--- config.mk ---
export PLATFORM = asap7
export DESIGN_NAME = branch_predict_unit
export DESIGN_NICKNAME = d
export VERILOG_FILES = /design/src/rtl/branch_pkg.sv /design/src/rtl/branch_predict_unit_sat_counter.sv /design/src/rtl/branch_predict_unit.sv
export SDC_FILE = /design/constraint.sdc
export NUM_CORES = 1
export LEC_CHECK = 0
export BUFFER_PORTS_ARGS = -buffer_cell BUFx2_ASAP7_75t_R
export CAP_MARGIN = 10
export CORE_MARGIN = 1.5
export CORE_UTILIZATION = 30
export CORNER = WC
export CTS_BUF_LIST = BUFx8_ASAP7_75t_R
export CTS_CLUSTER_DIAMETER = 5
export DETAILED_ROUTE_END_ITERATION = 12
export MAX_ROUTING_LAYER = M5
export PLACE_DENSITY = 0.47
export SKIP_CTS_REPAIR_TIMING = 1
export SLEW_MARGIN = 20
export SYNTH_ARGS = -nofsm -noshare
export SYNTH_HDL_FRONTEND = slang
export SYNTH_SLANG_ARGS = --single-unit
--- constraint.sdc ---
# times in ps, capacitances in fF
create_clock -name clock -period 1100 [get_ports clock]
set_input_delay 110 -clock clock [delete_from_list [all_inputs] [get_ports clock]]
set_output_delay 110 -clock clock [all_outputs]
set_load 2 [all_outputs]
--- src/rtl/branch_pkg.sv ---
// Shared constants and helpers for the branch predict unit: opcodes, counter
// reset pattern and PC-to-table-index extraction.
package branch_pkg;

  localparam logic [5:0] OP_BEQ  = 6'b000100;
  localparam logic [5:0] OP_BNE  = 6'b000101;
  localparam logic [5:0] OP_BLEZ = 6'b000110;
  localparam logic [5:0] OP_BGTZ = 6'b000111;

  // Weakly-not-taken, left-aligned: shift right by (32 - CTR_BITS) to get the
  // MSB=0, rest=1 pattern for any counter width up to 32.
  localparam logic [31:0] CTR_WEAK_NT = 32'h7FFF_FFFF;

  // Word-aligned index: drops PC[1:0] and keeps log2(depth) bits above them.
  function automatic logic [63:0] pc_index(input logic [63:0] pc,
                                           input int unsigned depth);
    return (pc >> 2) & (64'(depth) - 64'd1);
  endfunction

endpackage

--- src/rtl/branch_predict_unit_sat_counter.sv ---
// CTR_BITS-wide saturating up/down counter that resets to weakly-not-taken.
module sat_counter
  import branch_pkg::*;
#(
  parameter int W = 2
) (
  input  logic         clk_i,
  input  logic         rst_ni,
  input  logic         inc_i,
  input  logic         dec_i,
  output logic [W-1:0] count_o
);

  localparam logic [W-1:0] RST_VAL = W'(CTR_WEAK_NT >> (32 - W));

  logic [W-1:0] cnt_q, cnt_d;

  always_comb begin
    cnt_d = cnt_q;
    if (inc_i && (cnt_q != '1)) begin
      cnt_d = cnt_q + W'(1);
    end else if (dec_i && (cnt_q != '0)) begin
      cnt_d = cnt_q - W'(1);
    end
  end

  always_ff @(posedge clk_i or negedge rst_ni) begin
    if (!rst_ni) begin
      cnt_q <= RST_VAL;
    end else begin
      cnt_q <= cnt_d;
    end
  end

  assign count_o = cnt_q;

endmodule

--- src/rtl/branch_predict_unit.sv ---
// Branch resolution plus a PC-indexed table of saturating counters for fetch
// prediction. Optional BRANCH_STATS_EN adds saturating resolve/mispredict counters.
module branch_predict_unit
  import branch_pkg::*;
#(
  parameter int DATA_WIDTH = 32,
  parameter int DEPTH      = 64,
  parameter int CTR_BITS   = 2
) (
  input  logic                  clock,
  input  logic                  reset_n,
  input  logic [DATA_WIDTH-1:0] fetch_Pc,
  output logic                  predict_Taken,
  input  logic                  branch,
  input  logic                  resolve_Valid,
  input  logic [5:0]            op_Code,
  input  logic [DATA_WIDTH-1:0] ula_Result,
  input  logic [DATA_WIDTH-1:0] resolve_Pc,
  input  logic [DATA_WIDTH-1:0] resolve_Target,
  input  logic                  resolve_Pred,
  output logic                  branch_Result,
  output logic                  mispredict,
  output logic [DATA_WIDTH-1:0] redirect_Pc
`ifdef BRANCH_STATS_EN
  ,
  output logic [31:0]           stat_Branches,
  output logic [31:0]           stat_Mispredicts
`endif
);

  localparam int IDX_W = $clog2(DEPTH);

  logic [IDX_W-1:0]      fetch_idx, upd_idx;
  logic [DEPTH-1:0]      ctr_msb;
  logic                  op_ok, cond, fire;
  logic                  mispredict_q, mispredict_d;
  logic [DATA_WIDTH-1:0] redirect_q, redirect_d;

  assign fetch_idx = IDX_W'(pc_index(64'(fetch_Pc), DEPTH));
  assign upd_idx   = IDX_W'(pc_index(64'(resolve_Pc), DEPTH));

  always_comb begin
    op_ok = 1'b1;
    cond  = 1'b0;
    case (op_Code)
      OP_BEQ:  cond = (ula_Result == '0);
      OP_BNE:  cond = (ula_Result != '0);
      OP_BLEZ: cond = ($signed(ula_Result) <= 0);
      OP_BGTZ: cond = ($signed(ula_Result) > 0);
      default: op_ok = 1'b0;
    endcase
  end

  assign fire          = branch && resolve_Valid && op_ok;
  assign branch_Result = fire && cond;

  for (genvar i = 0; i < DEPTH; i++) begin : g_table
    logic             hit;
    logic [CTR_BITS-1:0] cnt;
    assign hit = fire && (upd_idx == IDX_W'(i));
    sat_counter #(.W(CTR_BITS)) u_ctr (
      .clk_i   (clock),
      .rst_ni  (reset_n),
      .inc_i   (hit && branch_Result),
      .dec_i   (hit && !branch_Result),
      .count_o (cnt)
    );
    assign ctr_msb[i] = cnt[CTR_BITS-1];
  end

  // Table read is pre-update: the new counter value is visible next cycle.
  assign predict_Taken = ctr_msb[fetch_idx];

  // redirect only moves on a mispredict so it holds while mispredict is low.
  always_comb begin
    mispredict_d = fire && (branch_Result != resolve_Pred);
    redirect_d   = redirect_q;
    if (mispredict_d) begin
      redirect_d = branch_Result ? resolve_Target : (resolve_Pc + DATA_WIDTH'(4));
    end
  end

  always_ff @(posedge clock or negedge reset_n) begin
    if (!reset_n) begin
      mispredict_q <= 1'b0;
      redirect_q   <= '0;
    end else begin
      mispredict_q <= mispredict_d;
      redirect_q   <= redirect_d;
    end
  end

  assign mispredict  = mispredict_q;
  assign redirect_Pc = redirect_q;

`ifdef BRANCH_STATS_EN
  logic [31:0] stat_br_q, stat_mis_q;

  always_ff @(posedge clock or negedge reset_n) begin
    if (!reset_n) begin
      stat_br_q  <= '0;
      stat_mis_q <= '0;
    end else begin
      if (fire && (stat_br_q != '1)) stat_br_q <= stat_br_q + 32'd1;
      if (mispredict_d && (stat_mis_q != '1)) stat_mis_q <= stat_mis_q + 32'd1;
    end
  end

  assign stat_Branches    = stat_br_q;
  assign stat_Mispredicts = stat_mis_q;
`endif

endmodule

# After elaboration in Yosys (flattened, before gate mapping)
# Cells that the tools add are included.
dict set report op_classes {
  addsub 129
  n_lt_le_gt_ge 3
  eq_ne 132
  muxes 133
  n_reduce_logical 457
}
# operator count
set op_table {}
lappend op_table {{logical AND 1 bit} 324}
lappend op_table {{2-to-1 mux 2 bit} 128}
lappend op_table {{nonzero test 2 bit} 128}
lappend op_table {{equality test 6 bit, second input constant} 32}
lappend op_table {{adder 2 x 1 -> 2 bit, second input constant} 64}
lappend op_table {{!= test 2 bit, second input constant} 64}
lappend op_table {{subtractor 2 x 1 -> 2 bit, second input constant} 64}
lappend op_table {{equality test 6 x 5 -> 1 bit, second input constant} 16}
lappend op_table {{equality test 6 x 3 -> 1 bit, second input constant} 8}
lappend op_table {{equality test 6 x 4 -> 1 bit, second input constant} 8}
lappend op_table {{adder 32 x 3 -> 32 bit, second input constant} 1}
lappend op_table {{greater-than comparator 32 x 1 -> 1 bit, second input constant} 1}
lappend op_table {{less-or-equal comparator 32 x 1 -> 1 bit, second input constant} 1}
lappend op_table {{zero test 32 bit} 1}
lappend op_table {{2-to-1 mux 32 bit} 1}
lappend op_table {{nonzero test 32 bit} 1}
lappend op_table {{equality test 6 x 2 -> 1 bit, second input constant} 2}
lappend op_table {{less-than comparator 6 x 7 -> 1 bit, second input constant} 1}
lappend op_table {{binary-select mux 1 bit (select 6 bit)} 1}
lappend op_table {{equality test 6 x 1 -> 1 bit, second input constant} 1}
lappend op_table {{zero test 6 bit} 1}
lappend op_table {{one-hot mux 1 bit (4 select lines)} 1}
lappend op_table {{OR reduction 4 bit} 1}
lappend op_table {{2-to-1 mux 1 bit} 2}
lappend op_table {{other kinds (2)} 2}
dict set report word_totals {
  ff_bits 161
  wordCells 920
}

# Longest topological paths before layout
# Gate-level depths: netlist of run 1.
dict set report logic_depth {
  ltp_word 10
  ltp_mapped 11
  depth_no_buf 8
}

# Hierarchy
# From an unflattened synthesis of run 1, not the netlist that was laid out.
dict set report hier_totals {
  hier_cells 1359
  hier_area_um2 162.844
}
# module instances cells_per_inst area_per_inst_um2 seq_area_each_um2
set by_module_without_submodules {}
lappend by_module_without_submodules {sat_counter 64 12 1.560 0.758}
lappend by_module_without_submodules {branch_predict_unit 1 591 63.000 12.510}

# Worst setup path after synthesis of run 1
# OpenSTA, ideal clock, no wires.
dict set report synth_timing {
  path_kind {in2out}
  startpoint {in fetch_Pc[3]}
  endpoint {out predict_Taken}
  t_arrival_ps 466.7
  slack_ps 523.3
  stages 9
  path_cell_list {BUFx2 > BUFx2 > NAND2x1 > OA211x2 > OR3x1 > AND3x1 > OR3x1 > AND3x1 > AO21x1}
}
dict set report synth_between {
  elab_chain_len 2
}
# element line_no
set synth_rtl {}
lappend synth_rtl {{from (decl)} branch_predict_unit.sv:12} ;# input logic [DATA_WIDTH-1:0] fetch_Pc,
lappend synth_rtl {{binary-select mux 1 bit (select 6 bit)} branch_predict_unit.sv:72} ;# assign predict_Taken = ctr_msb[fetch_idx];
lappend synth_rtl {{2-to-1 mux 1 bit (implied by the code)} branch_predict_unit.sv:72}
lappend synth_rtl {{to (decl)} branch_predict_unit.sv:13} ;# output logic predict_Taken,
# Every way passes these cells. The select of a mux whose other input is x is not followed.

# Worst setup path in the final report of run 1
# Ends and elaborated chain as after synthesis.

==> out/results.txt, run 1 <==
The final count of pins violating max slew was 0; the length of routed M3 wiring was 2040 um. The run gives 102 as the maximum number of pins on one net before global-route repair. Clock-pin slew was measured on the worst setup and hold paths at 25 ps.

The mapped netlist covers 166 um^2. The max-capacitance violation count was 0. Number of clock sinks: 161. Together, buffers and inverters on the worst path number 3. The floorplan step defined a core boundary enclosing 545 um^2.

The kind of cell with the highest combined delay along the critical path is buffers and inverters. After synthesis, the share of flip-flops with an asynchronous set or reset is 100%. The wire length of the first global-routing pass was 6700 um; the signed area change from the synthesized netlist to the final layout was 14.0%. After floorplanning, the core was divided into 86 placement rows.

Power spread over the standard cell area amounts to 1370 nW/um^2. Leaving out fill and tap cells, the most frequent cells in the layout are INVx1_ASAP7_75t_R, DFFASRHQNx1_ASAP7_75t_R, TIEHIx1_ASAP7_75t_R. The logs give 7.67 ps for the post-route clock skew and 360 for the number of DRC violations after detailed-routing iteration 0. The buffer depth of the longest clock path was 2.

Overall die height: 26.5 um. The peak supply drop was 0.545 mV; the count of different cell masters after synthesis was 36. The overall track demand over capacity in global routing was 10.1%; the register area share after synthesis was 36.7%. Walking the worst path, the cells encountered are BUFx3 > BUFx3 > NAND2x1 > OA211x2 > OR3x1 > AND3x1 > AO21x1 > OA21x2 > AO21x1 > BUFx2. Across all hold checks on the routed design, the worst slack comes to 26.6 ps. Across all layers, the routed design uses 13300 vias.

The placed wire-length estimate after detailed placement was 3150 um; the clock network latency to the later pin of the worst-skew pair was 100 ps. The logs give 704 um^2 for the area of the die and 1970 um for the sum of routed wire segments on M2. The peak per-stage delay on the critical path works out to 113 ps. Most frequent standard cell in the layout excluding fill and tap cells: INVx1_ASAP7_75t_R. Dividing the synthesized area by the synthesized cell count gives 0.130 um^2. At the worst endpoint, the required time is 990 ps.

Setup violations remaining at the end of the flow were counted as 0. STA classifies the critical path startpoint as an input port. After detailed routing, the number of remaining DRC violations is 0. 174 I/O pins were placed. Setup repair after global routing left no endpoint under its margin. The smallest clock period supported by the final layout is computed as 743 ps. The critical path's slowest cell is BUFx3_ASAP7_75t_R. The via count of the first global-routing pass is 11500.

After detailed placement, the total cell area comes to 184 um^2. The wire length reported by the detailed router was 4590 um; the via count normalized by instance count was 7.73. The critical path is of the in -> out type. In this run the worst path has a maximum fanout of 34.

The final standard cell area without fillers is 189 um^2, and the maximum level of the CTS H-tree is 4. Headroom to the max-slew limit: 30.6%. Summed over all layers, the global routing overflow is 0.

The tools report the number of synthesis warnings as 1. The post-synthesis cell count was 1275; the final cell count without fillers was 1717. The timing-limited maximum frequency is 1350 MHz, and the net total in the final layout is 1672.

The flow ran to the end, and the final reports show no timing, DRC or antenna violations. In this run the static leakage power is 2.04 uW. The number of register bits inferred by synthesis came out at 161. The data arrival at the endpoint of the critical path was 633 ps; the port buffer count was 147.

Actual slew at the worst max-slew pin: 222 ps. The worst setup path is captured at an output pin. Path category of the worst min-delay check: in -> async.

The number of clock buffers added by TritonCTS is 17. Summed over all failing endpoints, the final setup total negative slack is 0 ps. The logs give 30.5% for the starting utilization of the core area and 4 for the number of search-and-repair iterations in the first detailed-routing pass.

Of the cells placed in the final design, the portion with a size suffix greater than 1 is 27.6%. The run gives 259 uW as the total chip power. The count of placed standard cells including taps was 1683; the part of the cycle the worst path needs was 67.6%. Fill cells in the final layout number 2687.

Routability-driven placement finished with a final weighted congestion of 0.607. The length of routed M4 wiring came out at 460 um. The tools report the CTS root buffer as BUFx8_ASAP7_75t_R.

The flip-flop cell with the highest count after synthesis was DFFASRHQNx1_ASAP7_75t_R. The logs give 0 for the antenna diode count and 0 for the count of final hold-check violations. The detail route stage leaves a number of antenna-violating nets equal to 0. The per-cell routed wire length came out at 2.67 um. TritonCTS built the clock tree.

The floorplan step set the die width to 26.5 um.
synth_stat cells (all sizes together) (9+ instances only):
cell       instances  area [um^2]
OR2               10        0.875
AO31              14         3.27
AO21             112         9.81
OA31              16         3.50
AO221             60         8.75
OR4               17         1.74
INV              177         7.76
BUF               89         6.74
OA211             46         5.37
NOR2              35         3.06
OAI22             24         3.50
DFFASRHQN        161         61.0
AND5               9         1.05
OAI21             13         1.52
AND3             151         13.2
AND2              50         4.37
NAND2            105         9.19
OA21              66         6.74
AND4              31         3.16
XOR2              19         3.05
OR3               26         2.27
cells by family after synthesis:
group | synth area share (%)
compound gates | 28.3
xor+xnor | 2.51
buf+inv | 8.72
flops | 36.7
other cells | 0.0263
simple gates | 23.8
worst register-to-register path, stage by stage (launching register included):
cell	delay, ps
DFFASRHQNx1_ASAP7_75t_R	108
INVx1_ASAP7_75t_R	42
NAND2x1_ASAP7_75t_R	19
AO32x1_ASAP7_75t_R	45
OA211x2_ASAP7_75t_R	57
flip-flops by register name, indices dropped and copies added, names as in the netlist:
name / count
g_table.u_ctr.count_o: 128
redirect_Pc: 32
mispredict: 1
final cells by class:
class                   instances  area, um^2  share of cell area, %
multi-input cells             847        90.7                   47.9
tie cells                     161        7.04                   3.72
clock buffers                  19        3.32                   1.75
inverters                     177        7.76                   4.09
flip-flops and latches        161        61.0                   32.2
repair buffers                168        13.7                   7.26
clock inverters                12       0.846                  0.446
well taps                     172        5.02                   2.65
layer usage:
| metal | GRT usage (%) | up-vias | share of wire, % |
|---|---|---|---|
| M1 | - | 4866 | - |
| M2 | 18.6 | 7610 | 43 |
| M3 | 14.0 | 706 | 45 |
| M4 | 3.42 | 87 | 10 |
| M5 | 2.12 | 0 | 2.5 |
| M6 | - | 0 | 0 |
| M7 | - | - | 0 |
final timing paths:
kind | from | end | slack [ps] | cells past startpoint
max | fetch_Pc[3] | predict_Taken | 357 | 10
min | reset_n | g_table[4].u_ctr.count_o[1]$_DFFE_PN0P_ | 27 | 1
max reg2reg | g_table[0].u_ctr.count_o[0]$_DFFE_PN1P_ | g_table[0].u_ctr.count_o[0]$_DFFE_PN1P_ | 824 | 4
min reg2reg | g_table[35].u_ctr.count_o[0]$_DFFE_PN1P_ | g_table[35].u_ctr.count_o[1]$_DFFE_PN0P_ | 87 | 1
max in group asynchronous | reset_n | g_table[39].u_ctr.count_o[0]$_DFFE_PN1P_ | 829 | 2
min in group clock | resolve_Target[17] | redirect_Pc[17]$_DFFE_PN0P_ | 47 | 2
metrics by stage:
stage          worst slack [ps]  utilization [%]
2_1_floorplan               523                -
3_3_place_gp                339             33.7
3_5_place_dp                335             33.8
4_1_cts                     353             34.5
5_1_grt                     333             34.7
6_report                    357             34.7
power breakdown:
group	internal [uW]	total [uW]	leakage, uW	switching, uW
Combinational	20.6	50.8	1.59	28.6
Clock	48.8	103	0.0747	53.6
Sequential	103	106	0.378	2.14
Total	173	259	2.04	84.4
Note: power is estimated with default switching activity, not from simulation.
==> run 2: changes to the inputs <==
==> constraint.sdc (replaced) <==
# times in ps, capacitances in fF
create_clock -name clock -period 720 [get_ports clock]
set_input_delay 72 -clock clock [delete_from_list [all_inputs] [get_ports clock]]
set_output_delay 72 -clock clock [all_outputs]
set_load 2 [all_outputs]
==> run 2 against run 1 <==
Non-clock buffer count up 25. Die area unchanged. Worst hold slack worse by 17 ps. Critical path depth is 1 lower. Sequential power rose by 52%. Via count rose by 0.11%. Count of clock-buffer cells in the layout grew 2. Global-route usage barely moved. Cell area increased by 0.77%. Critical path type unchanged. Register-to-register slack got worse by 380 ps.
==> out/results.txt, run 2 (synthesis gave the netlist of run 1 again) <==
The actual slew at the worst max-slew pin is 236 ps (was 222 ps). The number of buffer and inverter instances along the worst setup path is 3 (unchanged). The worst-case register-to-register setup slack was 444 ps (was 824 ps); the power density relative to cell area was 2100 nW/um^2 (was 1370 nW/um^2).

The most frequent standard cell in the layout excluding fill and tap cells was INVx1_ASAP7_75t_R (unchanged). The overall die height is 26.5 um (unchanged). The run gives 174 (unchanged) as the boundary pin count. The overall track demand over capacity in global routing was 10.1% (about the same); the summed negative setup slack over all endpoints was 0 ps (unchanged). The clock edge transition at the registers on the reported setup and hold paths was 27 ps (was 25 ps). The die width came out at 26.5 um (unchanged). The tools report the final global-route overflow total as 0 (unchanged).

The buffer depth of the longest clock path was 2 (unchanged); the via count normalized by instance count was 7.62 (was 7.73). Based on the critical path, the design can be clocked at up to 1670 MHz. Share of final-layout standard cells stronger than drive strength 1: 28.8% (was 27.6%).

The static power due to leakage was 2.05 uW (was 2.04 uW). The tools report the max-capacitance violation count as 0 (unchanged). The antenna diode count was 0 (unchanged); the peak per-stage delay on the critical path was 81 ps (was 113 ps).

Per-cell routed wire length: 2.62 um (was 2.67 um). The utilization of the core after routing is 35.0% (was 34.7%), and the number of design rule violations left after detail routing is 0 (unchanged). The data arrival at the endpoint of the critical path is 525 ps (was 633 ps), and the via count of the first global-routing pass is 11700 (was 11500).

The number of search-and-repair iterations in the first detailed-routing pass was 4 (unchanged); the final-layout fill cell count was 2682 (was 2687). The wire length of the first global-routing pass is 6740 um (was 6700 um). The maximum level of the CTS H-tree was 4 (unchanged). Setup repair after global routing left no endpoint under its margin. Net total in the final layout: 1697 (was 1672). The post-route clock skew was 7.86 ps (was 7.67 ps). The wire length reported by the detailed router was 4560 um (was 4590 um). The signed area change from the synthesized netlist to the final layout came out at 14.8% (was 14.0%).

The logs give 0 (unchanged) for the final count of pins violating max slew and 0 (unchanged) for the post-route antenna net violation count. The logs give 545 um^2 (unchanged) for the core area and 90.7 um^2 (unchanged) for the multi-input gate area in the final layout. The tools report the placed wire-length estimate after detailed placement as 3220 um (was 3150 um). The path category of the worst min-delay check was in -> reg (was in -> async). Counting I/O delays and the setup requirement, the final critical path takes 597 ps. Critical path's slowest cell: AND4x1_ASAP7_75t_R (was BUFx3_ASAP7_75t_R).

The most frequent cell on the critical path was BUFx2_ASAP7_75t_R. The flow ran to the end, and the final reports show no timing, DRC or antenna violations. The peak supply drop is 0.842 mV (was 0.545 mV). The weighted congestion at the end of routability-driven global placement is 0.606 (was 0.607). TritonCTS built the clock tree. The run gives 648 ps (was 990 ps) as the data required time of the worst path. The post-route worst hold slack was 9.66 ps (was 26.6 ps).

Of the available clock period, the critical path in the final layout requires 83.0%. The maximum number of pins on one net before global-route repair came out at 56 (was 102). The critical path startpoint category is an input port (unchanged). The via total after detailed routing was 13300 (about the same). The run gives 61.0 um^2 (unchanged) as the storage element area. The tools report the number of cell rows as 86 (unchanged).

The run gives 302 (was 360) as the number of DRC violations after detailed-routing iteration 0. CTS root buffer: BUFx8_ASAP7_75t_R (unchanged). The area of the die was 704 um^2 (unchanged).

For the clock network latency to the later pin of the worst-skew pair, the log shows 101 ps (was 100 ps). The run gives 17 (unchanged) as the number of clock buffers inserted by TritonCTS. The biggest fanout along the worst timing path was 7 (was 34).

The starting utilization of the core area was 30.5% (unchanged). The port buffer count is 147 (unchanged), and the count of final setup violators is 0 (unchanged). Ordered cell list for the critical path: BUFx2 > OR4x1 > NOR2x1 > AND4x1 > OR3x1 > AND2x2 > NAND2x1 > INVx1 > BUFx2 (was BUFx3 > BUFx3 > NAND2x1 > OA211x2 > OR3x1 > AND3x1 > AO21x1 > OA21x2 > AO21x1 > BUFx2). The tools report the type of element capturing the critical path as an output pin (unchanged).

The cell family contributing the most delay on the critical path is simple AND/OR/NAND/NOR gates (was buffers and inverters). The flip-flop count of the largest register after layout was 128 (unchanged). The type of the worst setup path is in -> out (unchanged). Count of final hold-check violations: 0 (unchanged). Commonest cells after routing, fill and taps aside: INVx1_ASAP7_75t_R, BUFx2_ASAP7_75t_R, DFFASRHQNx1_ASAP7_75t_R, TIEHIx1_ASAP7_75t_R, AND3x1_ASAP7_75t_R (was INVx1_ASAP7_75t_R, DFFASRHQNx1_ASAP7_75t_R, TIEHIx1_ASAP7_75t_R). The run gives 161 (unchanged) as the number of clock sinks.

The headroom to the max-slew limit came out at 26.1% (was 30.6%).
run 2: cell count changes in the layout (fill, tap and decap cells not counted), sizes merged:
| cell | before | now |
|---|---|---|
| BUF | 187 | 214 |
| INV | 189 | 188 |
run 2: worst paths after layout:
kind                                                               start                                        to  cells after the start
worst max register to register   g_table[0].u_ctr.count_o[0]$_DFFE_PN1P_   g_table[0].u_ctr.count_o[0]$_DFFE_PN1P_                      4
min in group asynchronous                                        reset_n  g_table[51].u_ctr.count_o[1]$_DFFE_PN0P_                      3
max in group asynchronous                                        reset_n  g_table[18].u_ctr.count_o[0]$_DFFE_PN1P_                      4
worst min-delay path                                  resolve_Target[30]               redirect_Pc[30]$_DFFE_PN0P_                      2
worst min register to register  g_table[58].u_ctr.count_o[0]$_DFFE_PN1P_  g_table[58].u_ctr.count_o[1]$_DFFE_PN0P_                      1
worst max-delay path                                       ula_Result[5]                             branch_Result                      9
run 2: worst register-to-register path: stages (launching register included):
cell                     delay [ps]
DFFASRHQNx1_ASAP7_75t_R         108
INVx1_ASAP7_75t_R                43
NAND2x1_ASAP7_75t_R              20
AO32x1_ASAP7_75t_R               44
OA211x2_ASAP7_75t_R              56
run 2: stage by stage:
| stage | total power [uW] | std cells | worst slack (ps) | area [um^2] |
|---|---|---|---|---|
| floorplan | 212 | 1435 | 191 | 173 |
| global placement | 242 | 1694 | 101 | 185 |
| detailed placement | 242 | 1694 | 98.9 | 185 |
| CTS | 405 | 1726 | 119 | 190 |
| global route | 418 | 1743 | 102 | 191 |
| finish | 402 | 1743 | 123 | 191 |
run 2: layout make-up:
type	instances	share of cell area (%)
Clock inverter	11	0.397
Multi-Input combinational cell	847	47.5
Inverter	177	4.06
Timing Repair Buffer	193	7.83
Tie cell	161	3.69
Clock buffer	21	1.92
Tap cell	172	2.63
Sequential cell	161	32.0
run 2: per-layer routing:
layer	GRT usage (%)	routed length [um]
M7	-	0
M6	-	0
M5	1.86	99
M4	3.50	412
M3	13.9	2030
M2	19.0	2010
run 2: power breakdown:
group / internal [uW] / switching (uW) / total (uW)
Sequential: 158 / 3.21 / 161
Combinational: 32.2 / 44.4 / 78.2
Clock: 81.2 / 80.8 / 162
